### src/rtl/nec_prefetch.sv
// Instruction prefetch queue: an 8-byte ring filled over a 16-bit bus while idle,
// sharing the bus with the execution unit and flushed on decoder PC changes.
module nec_prefetch (
    input  logic            clk,
    input  logic            reset,
    input  logic            ce_1,
    input  logic            ce_2,
    input  logic [15:0]     decode_pc,
    input  logic            set_pc,
    input  logic [15:0]     new_pc,
    input  logic            block_prefetch,
    output logic [7:0][7:0] ipq,
    output logic [3:0]      ipq_len,
    input  logic            exec_req,
    output logic            exec_grant,
    input  logic            exec_done,
    output logic            bus_req,
    output logic [15:0]     bus_addr,
    output logic            bus_fetch,
    input  logic            bus_ready,
    input  logic [15:0]     bus_din,
    output logic [1:0]      dbg_state     // 0 = IDLE, 1 = PF_BUSY, 2 = EX_BUSY
);

    // Bus handshake: bus_req/bus_addr/bus_fetch are held stable from the ce_1 edge
    // that starts a cycle until a ce_1 edge that samples bus_ready=1; bus_din is
    // valid only alongside bus_ready. exec_req is a level held until exec_grant.
    typedef enum logic [1:0] {
        IDLE    = 2'd0,
        PF_BUSY = 2'd1,
        EX_BUSY = 2'd2
    } state_t;

    state_t          state_q, state_d;
    logic [15:0]     fetch_addr_q, fetch_addr_d;
    logic            discard_q, discard_d;
    logic            bus_req_q, bus_req_d;
    logic            bus_fetch_q, bus_fetch_d;
    logic [15:0]     bus_addr_q, bus_addr_d;
    logic            exec_grant_q, exec_grant_d;
    logic [7:0][7:0] ipq_q, ipq_d;

    logic [15:0]     fetch_dist;
    logic            room;
    logic            set_pc_ev;
    logic [2:0]      idx, idx_n;

    assign fetch_dist = fetch_addr_q - decode_pc;
    assign ipq_len    = (fetch_dist > 16'd8) ? 4'd8 : fetch_dist[3:0];
    // An odd fetch address only needs one free byte (upper half of the word).
    assign room       = fetch_addr_q[0] ? (ipq_len <= 4'd7) : (ipq_len <= 4'd6);
    assign set_pc_ev  = set_pc & (ce_1 | ce_2);
    assign idx        = fetch_addr_q[2:0];
    assign idx_n      = idx + 3'd1;

    always_comb begin
        state_d      = state_q;
        fetch_addr_d = fetch_addr_q;
        discard_d    = discard_q;
        bus_req_d    = bus_req_q;
        bus_fetch_d  = bus_fetch_q;
        bus_addr_d   = bus_addr_q;
        exec_grant_d = exec_grant_q;
        ipq_d        = ipq_q;

        if (set_pc_ev) begin
            fetch_addr_d = new_pc;
            if (state_q == PF_BUSY) discard_d = 1'b1;
        end

        if (ce_1) begin
            case (state_q)
                IDLE: begin
                    if (exec_req) begin
                        state_d      = EX_BUSY;
                        exec_grant_d = 1'b1;
                    end else if (!block_prefetch && !set_pc && room) begin
                        state_d     = PF_BUSY;
                        bus_req_d   = 1'b1;
                        bus_fetch_d = 1'b1;
                        bus_addr_d  = {fetch_addr_q[15:1], 1'b0};
                    end
                end
                PF_BUSY: begin
                    if (bus_ready) begin
                        state_d     = IDLE;
                        bus_req_d   = 1'b0;
                        bus_fetch_d = 1'b0;
                        discard_d   = 1'b0;
                        // A flush during (or on) the completing edge drops the data.
                        if (!discard_q && !set_pc_ev) begin
                            if (fetch_addr_q[0]) begin
                                ipq_d[idx]   = bus_din[15:8];
                                fetch_addr_d = fetch_addr_q + 16'd1;
                            end else begin
                                ipq_d[idx]   = bus_din[7:0];
                                ipq_d[idx_n] = bus_din[15:8];
                                fetch_addr_d = fetch_addr_q + 16'd2;
                            end
                        end
                    end
                end
                EX_BUSY: begin
                    if (exec_done) begin
                        state_d      = IDLE;
                        exec_grant_d = 1'b0;
                    end
                end
                default: state_d = IDLE;
            endcase
        end
    end

    always_ff @(posedge clk) begin
        if (reset) begin
            state_q      <= IDLE;
            fetch_addr_q <= 16'h0000;
            discard_q    <= 1'b0;
            bus_req_q    <= 1'b0;
            bus_fetch_q  <= 1'b0;
            bus_addr_q   <= 16'h0000;
            exec_grant_q <= 1'b0;
            ipq_q        <= '0;
        end else begin
            state_q      <= state_d;
            fetch_addr_q <= fetch_addr_d;
            discard_q    <= discard_d;
            bus_req_q    <= bus_req_d;
            bus_fetch_q  <= bus_fetch_d;
            bus_addr_q   <= bus_addr_d;
            exec_grant_q <= exec_grant_d;
            ipq_q        <= ipq_d;
        end
    end

    assign ipq        = ipq_q;
    assign bus_req    = bus_req_q;
    assign bus_fetch  = bus_fetch_q;
    assign bus_addr   = bus_addr_q;
    assign exec_grant = exec_grant_q;
    assign dbg_state  = state_q;

endmodule
### config.mk
export PLATFORM = asap7
export DESIGN_NAME = nec_prefetch
export DESIGN_NICKNAME = d
export VERILOG_FILES = /design/src/rtl/nec_prefetch.sv
export SDC_FILE = /design/constraint.sdc
export NUM_CORES = 1
export LEC_CHECK = 0
export ABC_AREA = 1
export BUFFER_PORTS_ARGS = -buffer_cell BUFx4_ASAP7_75t_R
export CORE_MARGIN = 1
export CORE_UTILIZATION = 55
export CORNER = BC
export DETAILED_ROUTE_END_ITERATION = 10
export PLACE_DENSITY = 0.81
export SLEW_MARGIN = 20
export SYNTH_ARGS = -nofsm -noshare
export SYNTH_HDL_FRONTEND = slang
export SYNTH_SLANG_ARGS = --single-unit
export TNS_END_PERCENT = 1
### constraint.sdc
# times in ps, capacitances in fF
create_clock -name clk -period 590 [get_ports clk]
set_input_delay 29.5 -clock clk [delete_from_list [all_inputs] [get_ports clk]]
set_output_delay 29.5 -clock clk [all_outputs]
set_load 1 [all_outputs]
==> results.md, run 1 <==
- Clock Tree Buf Depth: 2
- # diodes: 0
- Final setup viols: 0
- Worst path buffer plus inverter count: 2
- Largest net degree at the start of global routing: 96
- Die footprint: around 220 um2
- Tot Pwr: about 0.54 mW
- Worst-case clock skew: around 5 ps
- M4 WL: around 200 um
- Core footprint: roughly 160 um2
- Max Freq: 2320 MHz
- CTS resizes: 0
- Grt total ovfl: 0
- Syn_nets: 822
- Critical path endpoint category: flop
- First drt pass iteration count: 4
- CP startpoint kind: flop
- Final-report max-slew violation count: 0
- Worst Tran Pin Value: between 100 and 150 ps
- Hold_buf cts: 10
- Worst path depth: 16
- Total CTS buffers: 9
- Total Routing Usage GR: about a tenth
- IO buf count: approximately 140
- Clk sinks: 100
- Detailed placement HPWL: approximately 1500 um
- Setup crit end: bus_addr[15]
- Ranking of synthesized cells by area: DFFHQNx1 (32%), NAND2x1 (8.8%), INVx1 (7.1%), OA211x2 (6.4%), OA21x2 (5.8%)
- WP data required: 632 ps
- Ys flop type: DFFHQNx1
- M3 wire len: 908 um
- Post-synth top area cell: DFFHQNx1
- Gate power share: between 20 and 25%
- Most common cell on crit path: NOR2x1
- Share of layout cells above drive strength 1: 41.0%
- Power Internal: between 0.3 and 0.4 mW
- Worst hold stages: 3
- M2 Routed Length: ~700 um
- Setup_tns: 0 ps
- Clock root cell: BUFx4
- Hold WC Path Type: in2reg
- Via density: around 6.7
- Layout area overhead: 18.8%
- Sequential share of power: between 40% and 50%
- Switching power total: around 0.16 mW
- Initial Util: approximately 56%
- Drt wl/cell: approximately 1.9 um
- Vias in the first global route: 6,548
- Die width: approximately 15 um
- Status: completed
- Fin crit period: 432 ps
- Share of the synthesized area in the top cell type: 31.8%
- Final Hold Vio Count: 0
- First-pass GRT wire length: 3060 um
- Slew HR: about 58%
- Avg Cell Area, Syn: between 0.1 and 0.15 um2
- Seq/Total Area, Yosys: between 30% and 40%
- CTS tree: built
- Yosys warning total: 1
- Most common cell after layout, fill and taps aside: BUFx4
- Family with the most delay on the worst path: simple AND/OR/NAND/NOR gates
- Peak supply drop: between 1000 and 1500 uV
- Die H: 14.9 um
- Reg2Reg Setup Slack: approximately 160 ps
- Final Wtd Congestion: between 0.5 and 0.6
- Yosys cell types: 36
- Clock share of power: around 28%
- FF-to-FF End: bus_addr[15]
- Cells after synthesis: approximately 760
- Most frequent cells in the layout: BUFx4 (153), INVx1 (147), DFFHQNx1 (100), NAND2x1 (92), NOR2x1 (58)
- Start of the worst register-to-register path: fetch_addr_q[1]
- Length in cells of the worst reg-to-reg path: 16
- Crit share post-route: 73.2%
- Sw frac: between 30 and 40%
- Pwr Density: 4920 nW/um2
- I/O Pins: about 150
- Critical path's slowest cell: DFFHQNx1
- Clk slew on worst S/H paths: approximately 22 ps
- RSZ-0062 raised after global routing: no
- Nets@finish: between 900 and 1,000
- Leakage: ~76 nW
- Via count: around 6,600
- Setup crit start: fetch_addr_q[1]
- Post-DRT Antenna Nets: 0
- Max incr delay on CP: 57 ps
- Site Rows: 47
- H-tree depth: 3
- DR iter-0 viols: 167
- DRC: 0
- Mapped cell area: between 90 and 100 um2
- Postcts setup bufs: 0
- CP cell instances: INVx1 -> FAx1 -> INVx1 -> NAND2x1 -> NOR2x1 -> OAI21x1 -> NOR2x1 -> AOI21x1 -> XOR2x2 -> NOR2x1 -> NAND2x2 -> NOR3x2 -> AOI21x1 -> NAND2x2 -> AND2x4 -> NOR2x2
- Async SR Flop Fraction: 0%
- #FFs+latches synth: 100
- WP data arrival: between 400 and 500 ps
- Critical path class: reg2reg
- Detailed-route wire length: approximately 1900 um
- Max FO, Critical Path: 30
- Worst skew pair latency: around 52 ps
- Max cap viols: 0
-- registers in the layout, summed over array words and instances, names as in the netlist --
name          cells
ipq              64
fetch_addr_q     16
bus_addr         15
dbg_state         2
bus_fetch         1
discard_q         1
exec_grant        1
-- layout make-up --
type	count	area, um2
Inverter	152	6.74
Clock buffer	13	1.41
Clock inverter	3	0.539
Timing Repair Buffer	156	16.1
Tie cell	1	0.0437
Fill cell	885	54.1
Sequential cell	100	29.2
Multi-Input combinational cell	472	52.3
Tap cell	94	2.74
-- worst min path at each step --
| stage | startpoint | endpoint |
|---|---|---|
| 2_1_floorplan | reset | fetch_addr_q[1] |
| 3_3_place_gp | bus_fetch | bus_fetch |
| 3_5_place_dp | bus_fetch | bus_fetch |
| 4_1_cts | reset | fetch_addr_q[1] |
| 5_1_grt | reset | fetch_addr_q[1] |
| 6_report | reset | fetch_addr_q[1] |
-- Yosys cell counts (all sizes together) (3+ instances only) --
cell type,instances
INV,152
DFFHQN,100
NAND2,98
NOR2,78
OA21,52
OA211,50
OAI21,41
BUF,39
AND2,24
AOI21,23
XOR2,22
XNOR2,16
AND3,15
AO21,15
OR4,11
AO22,8
NAND3,6
NOR3,3
OR2,3
-- per-layer routing --
metal	vias up	track usage, %	part of all wire [%]
M1	2659	-	-
M2	3515	22.5	37
M3	349	20.9	48
M4	103	4.09	10
M5	0	3.56	4.4
M6	0	0	0
M7	-	0	0
-- power groups by stage --
| stage | Clock (mW) | Sequential (mW) | Combinational, mW |
|---|---|---|---|
| 2_1_floorplan | 0 | 0.270 | 0.0985 |
| 3_3_place_gp | 0 | 0.274 | 0.117 |
| 3_5_place_dp | 0 | 0.274 | 0.119 |
| 4_1_cts | 0.153 | 0.264 | 0.120 |
| 5_1_grt | 0.161 | 0.264 | 0.126 |
| 6_report | 0.152 | 0.264 | 0.121 |
-- kinds of logic after synthesis --
family	after synthesis	synth area share, %
XOR/XNOR	38	6.69
other	1	0.0477
adder cells (fa/ha/maj)	1	0.223
buffers and inverters	191	11.1
flip-flops	100	31.8
AND/OR/NAND/NOR	240	26.6
AO/OA/AOI/OAI	193	23.5
-- worst register-to-register path, delay by kind of cell (launching register included) --
family          cells  stage delay, ps
compound gates      3              52
xor+xnor            1              27
flops               1              57
buf+inv             2              60
fa+ha+maj           1              48
simple gates        9             178
-- metrics by stage --
stage	hold slack (ps)	utilization, %	worst slack [ps]	area [um2]	cells
2_1_floorplan	24.2	-	237	91.7	764
3_3_place_gp	36.6	64.8	172	106	963
3_5_place_dp	36.5	64.8	164	106	963
4_1_cts	3.30	66.4	163	108	989
5_1_grt	0.516	66.8	143	109	991
6_report	2.64	66.8	158	109	991
No activity file was read; power rests on OpenSTA's default activity.
==> run 2, diff against run 1 <==
- CORE_UTILIZATION: 55 -> 51
- PLACE_DENSITY: 0.81 -> 0.79
- clock period: 590 -> 361 ps (I/O delays scaled with it)
==> results.md, run 2 (same netlist as run 1, synthesis figures left out) <==
- Max incr delay on CP: around 60 ps
- Clk sinks: 100
- Pwr Density: approximately 8500 nW/um2
- Critical path endpoint category: flop
- Site Rows: 49
- Detailed-route wire length: 1860 um
- Initial Util: 52.0%
- Worst Tran Pin Value: between 100 and 150 ps
- DP Worst Slack: roughly 23 ps
- Max cap viols: 0
- Final Wtd Congestion: 0.566
- Status: completed
- Hold WC Path Type: in2reg
- Worst skew pair latency: between 50 and 60 ps
- Fillers: between 900 and 1,000
- Setup ws final: around 23 ps
- Final setup viols: 0
- Layout area overhead: 22.8%
- Via density: around 6.5
- Core footprint: 176 um2
- Clock Tree Buf Depth: 2
- Grt total ovfl: 0
- # diodes: 0
- I/O Pins: 146
- First drt pass iteration count: 2
- Critical path class: reg2reg
- Reg area: roughly 29 um2
- Worst path buffer plus inverter count: 3
- Nets@finish: 987
- IO buf count: 144
- Slew HR: roughly three fifths
- Vias in the first global route: 6,212
- Critical path's slowest cell: DFFHQNx1
- Leakage: 78.3 nW
- DRC: 0
- Multi-input gate area: ~52 um2
- Worst-case clock skew: 3.97 ps
- H-tree depth: 3
- Clk slew on worst S/H paths: roughly 26 ps
- Drt wl/cell: between 1.5 and 2 um
- First-pass GRT wire length: between 2000 and 3000 um
- Placed Cells: slightly below 1,000
- Util after Layout: 63.9%
- Detailed placement HPWL: between 1000 and 1500 um
- Die footprint: roughly 240 um2
- Max Freq: 2960 MHz
- Post-DRT Antenna Nets: 0
- Final-report max-slew violation count: 0
- Total CTS buffers: 9
- WP data required: slightly above 400 ps
- Post-Layout Cell Count: about 1,000
- Peak supply drop: about 4000 uV
- CTS resizes: 0
- DR iter-0 viols: 210
- Final Hold Vio Count: 0
- CTS tree: built
- Largest net degree at the start of global routing: 62
- RSZ-0062 raised after global routing: no
- Via count: approximately 6,700
- WP data arrival: 380 ps
- Fin crit period: 338 ps
- Most frequent cells in the layout: BUFx4 (153), INVx1 (147), DFFHQNx1 (100), NAND2x1 (92), NOR2x1 (58)
- Crit share post-route: 93.5%
- Setup_tns: 0 ps
- CP cell instances: XNOR2x1 -> NOR2x2 -> AND2x2 -> INVx2 -> NOR2x1 -> AOI21x1 -> NOR2x1 -> INVx1 -> AOI21x1 -> NAND2x2 -> NOR3x2 -> AOI21x1 -> NAND2x2 -> BUFx6f -> AND2x4 -> NOR2x2
- Clock root cell: BUFx4
- Share of layout cells above drive strength 1: 43.4%
- Most common cell on crit path: AOI21x1
- Family with the most delay on the worst path: simple AND/OR/NAND/NOR gates
- Max reg flops: 64
- CP startpoint kind: flop
- Most common cell after layout, fill and taps aside: BUFx4
- Die width: ~15 um
- Max FO, Critical Path: 30
- Total Routing Usage GR: approximately a tenth
- Hold Worst Slack: between 3 and 4 ps
- Die H: 15.4 um
run 2: stage by stage:
stage / cell area (um2) / power, mW
floorplan: 91.7 / 0.603
global placement: 107 / 0.641
detailed placement: 107 / 0.642
CTS: 113 / 0.957
global route: 113 / 0.978
finish: 113 / 0.957
run 2: metal layers:
metal / wire (um) / track usage, %
M2: 726 / 21.4
M3: 878 / 18.6
M4: 161 / 3.06
M5: 89 / 3.46
M6: 0 / 0
M7: 0 / 0
run 2: timing repair:
| item | CTS | global route |
|---|---|---|
| hold buffers | 39 | 1 |
| setup buffers | 0 | 1 |
| hold endpoints to repair | 62 | 1 |
| setup endpoints to repair | 0 | 1 |
run 2: power breakdown:
| group | switching (mW) | leakage [nW] | total, mW | internal [mW] |
|---|---|---|---|---|
| registers | 0.00820 | 16.5 | 0.428 | 0.420 |
| clock network | 0.172 | 2.16 | 0.322 | 0.150 |
| logic | 0.109 | 59.6 | 0.206 | 0.0974 |
run 2: area by class of cell:
type                       count  share of cell area (%)
multi-input combinational    472                    46.4
clock buffer                  11                    1.59
clock inverter                 5                    1.11
timing repair buffer         193                    16.4
tie                            1                  0.0388
inverter                     152                    5.98
tap                           98                    2.54
sequential                   100                    25.9
run 2: worst reg2reg max path: cells and delay by family, from the launching register on:
kind / cells / stage delay [ps]
AND/OR/NAND/NOR: 9 / 148
flip-flops: 1 / 61
AO/OA/AOI/OAI: 3 / 46
XOR/XNOR: 1 / 38
buffers and inverters: 3 / 36
run 2: worst paths after layout:
kind                        start           end  slack (ps)  cells after the start
setup / recovery  fetch_addr_q[8]  bus_addr[11]          23                     16
hold / removal         bus_din[4]       ipq[52]           3                      3
setup reg to reg  fetch_addr_q[8]  bus_addr[11]          23                     16
hold reg to reg         bus_fetch     bus_fetch          37                      1
==> run 3, diff against run 2 <==
- CORE_UTILIZATION: 51 -> 55
- PLACE_DENSITY: 0.79 -> 0.81
- clock period: 361 -> 380 ps (I/O delays scaled with it)
==> results.md, run 3 (same netlist as run 1, synthesis figures left out) <==
- Status: completed
- Fin crit period: between 300 and 400 ps
- IO buf count: 144
- CP startpoint kind: flop
- Clk slew on worst S/H paths: roughly 22 ps
- Fillers: 845
- Share of layout cells above drive strength 1: between 40% and 50%
- Worst skew pair latency: roughly 50 ps
- Peak supply drop: 3100 uV
- Final Hold Vio Count: 0
- Total Routing Usage GR: between 10% and 20%
- Post-DRT Antenna Nets: 0
- Detailed placement HPWL: about 1500 um
- Largest net degree at the start of global routing: 71
- Site Rows: 47
- Gate power share: between 20% and 30%
- Clk sinks: 100
- Max Freq: between 2000 and 3000 MHz
- Max incr delay on CP: between 40 and 50 ps
- Final setup viols: 0
- # diodes: 0
- Slew HR: around half
- Switching power total: roughly 0.25 mW
- CP cell instances: NAND2x2 -> FAx1 -> INVx1 -> NAND2x1 -> NOR2x1 -> OAI21x1 -> NOR2x1 -> AOI21x1 -> XOR2x2 -> NOR2x1 -> NAND2x2 -> NOR3x2 -> AOI21x1 -> NAND2x2 -> BUFx6f -> AND2x4 -> NOR2x2
- M3 Resource Use GR: around a fifth
- DRC: 0
- CTS tree: built
- Leakage: between 70 and 80 nW
- Crit share post-route: between 90% and 100%
- Total CTS buffers: 9
- Reg2Reg Setup Slack: about 36 ps
- Util after Layout: 67.8%
- Pwr Density: 7560 nW/um2
- Critical path's slowest cell: DFFHQNx1
- First-pass GRT wire length: slightly above 3000 um
- Die footprint: 222 um2
- Critical path endpoint category: flop
- Via count: ~6,800
- Die H: roughly 15 um
- Max reg flops: between 60 and 70
- Sw frac: 30.4%
- Clock Tree Buf Depth: 2
- Postcts setup bufs: 0
- Most frequent cells in the layout: BUFx4 (153), INVx1 (147), DFFHQNx1 (100), NAND2x1 (92), NOR2x1 (58)
- Via density: ~6.7
- Vias in the first global route: 6,519
- Drt wl/cell: between 1.5 and 2 um
- Grt peak-use layer: M2
- Worst-case clock skew: between 3 and 4 ps
- I/O Pins: 146
- Power Internal: a little under 0.6 mW
- Grt total ovfl: 0
- Placed Cells: between 900 and 1,000
- Sequential share of power: 48.8%
- M4 Use GR: under 10%
- Most common cell after layout, fill and taps aside: BUFx4
- M2 Resource Use GR: between 20% and 30%
- Max FO, Critical Path: 30
- RSZ-0062 raised after global routing: no
- Core footprint: 163 um2
- Clock share of power: 28.1%
- WP data arrival: around 390 ps
- Worst Tran Pin Value: 162 ps
- Nets@finish: 976
- H-tree depth: 3
- Hold Worst Slack: roughly 1.9 ps
- WP data required: approximately 420 ps
- Final-report max-slew violation count: 0
- Die width: ~15 um
- Post-Layout Cell Count: 1,016
- Critical path class: reg2reg
- Setup_tns: 0 ps
- Clock root cell: BUFx4
- Layout area overhead: 20.5%
- Final Wtd Congestion: a little over 0.6
- First drt pass iteration count: 3
- Detailed-route wire length: approximately 1900 um
- Max cap viols: 0
- Hold WC Path Type: in2reg
- Initial Util: a little under three fifths
- DR iter-0 viols: 114
## run 3: worst max-delay path: cells and delay by family, from the launching register on
family / cells / cell delay, ps
compound gates: 3 / 51
xor+xnor: 1 / 27
buf+inv: 2 / 33
simple gates: 10 / 132
flops: 1 / 47
fa+ha+maj: 1 / 30
## run 3: cell type report
class | count | area (um2) | area share [%]
clock buffer | 12 | 1.34 | 1.21
inverter | 152 | 6.74 | 6.09
timing repair buffer | 182 | 17.7 | 16.0
multi-input combinational | 472 | 52.3 | 47.3
tap | 94 | 2.74 | 2.48
clock inverter | 3 | 0.569 | 0.514
tie | 1 | 0.0437 | 0.0396
sequential | 100 | 29.2 | 26.4
## run 3: per-layer routing
metal	vias to the layer above	wire length [um]	share of wire [%]
M1	2709	-	-
M2	3592	724	38
M3	421	911	48
M4	103	180	9.5
M5	0	85	4.5
M6	0	0	0
M7	-	0	0
## run 3: per-stage QoR
step	setup WS (ps)	total power [mW]	area, um2
after CTS	34.6	0.834	110
after detailed placement	38.8	0.609	106
after global placement	43.0	0.607	106
after global routing	20.5	0.855	111
final	35.7	0.835	111
after floorplan	26.8	0.573	91.7
## run 3: worst paths after layout
check,depth (start not counted),to,from
max,17,bus_addr[10],fetch_addr_q[0]
min reg2reg,1,bus_fetch,bus_fetch
max reg2reg,17,bus_addr[10],fetch_addr_q[0]
min,3,fetch_addr_q[9],new_pc[9]
## run 3: repair_timing
item,in CTS,in global routing
hold buffers,27,5
gates resized for setup,0,0
endpoints found under the hold margin,53,8
## run 3: power by group through the flow
stage | logic, mW | clock network [mW] | registers (mW)
floorplan | 0.153 | 0 | 0.420
global placement | 0.184 | 0 | 0.423
detailed placement | 0.186 | 0 | 0.424
CTS | 0.192 | 0.235 | 0.407
global route | 0.201 | 0.246 | 0.408
finish | 0.194 | 0.235 | 0.407
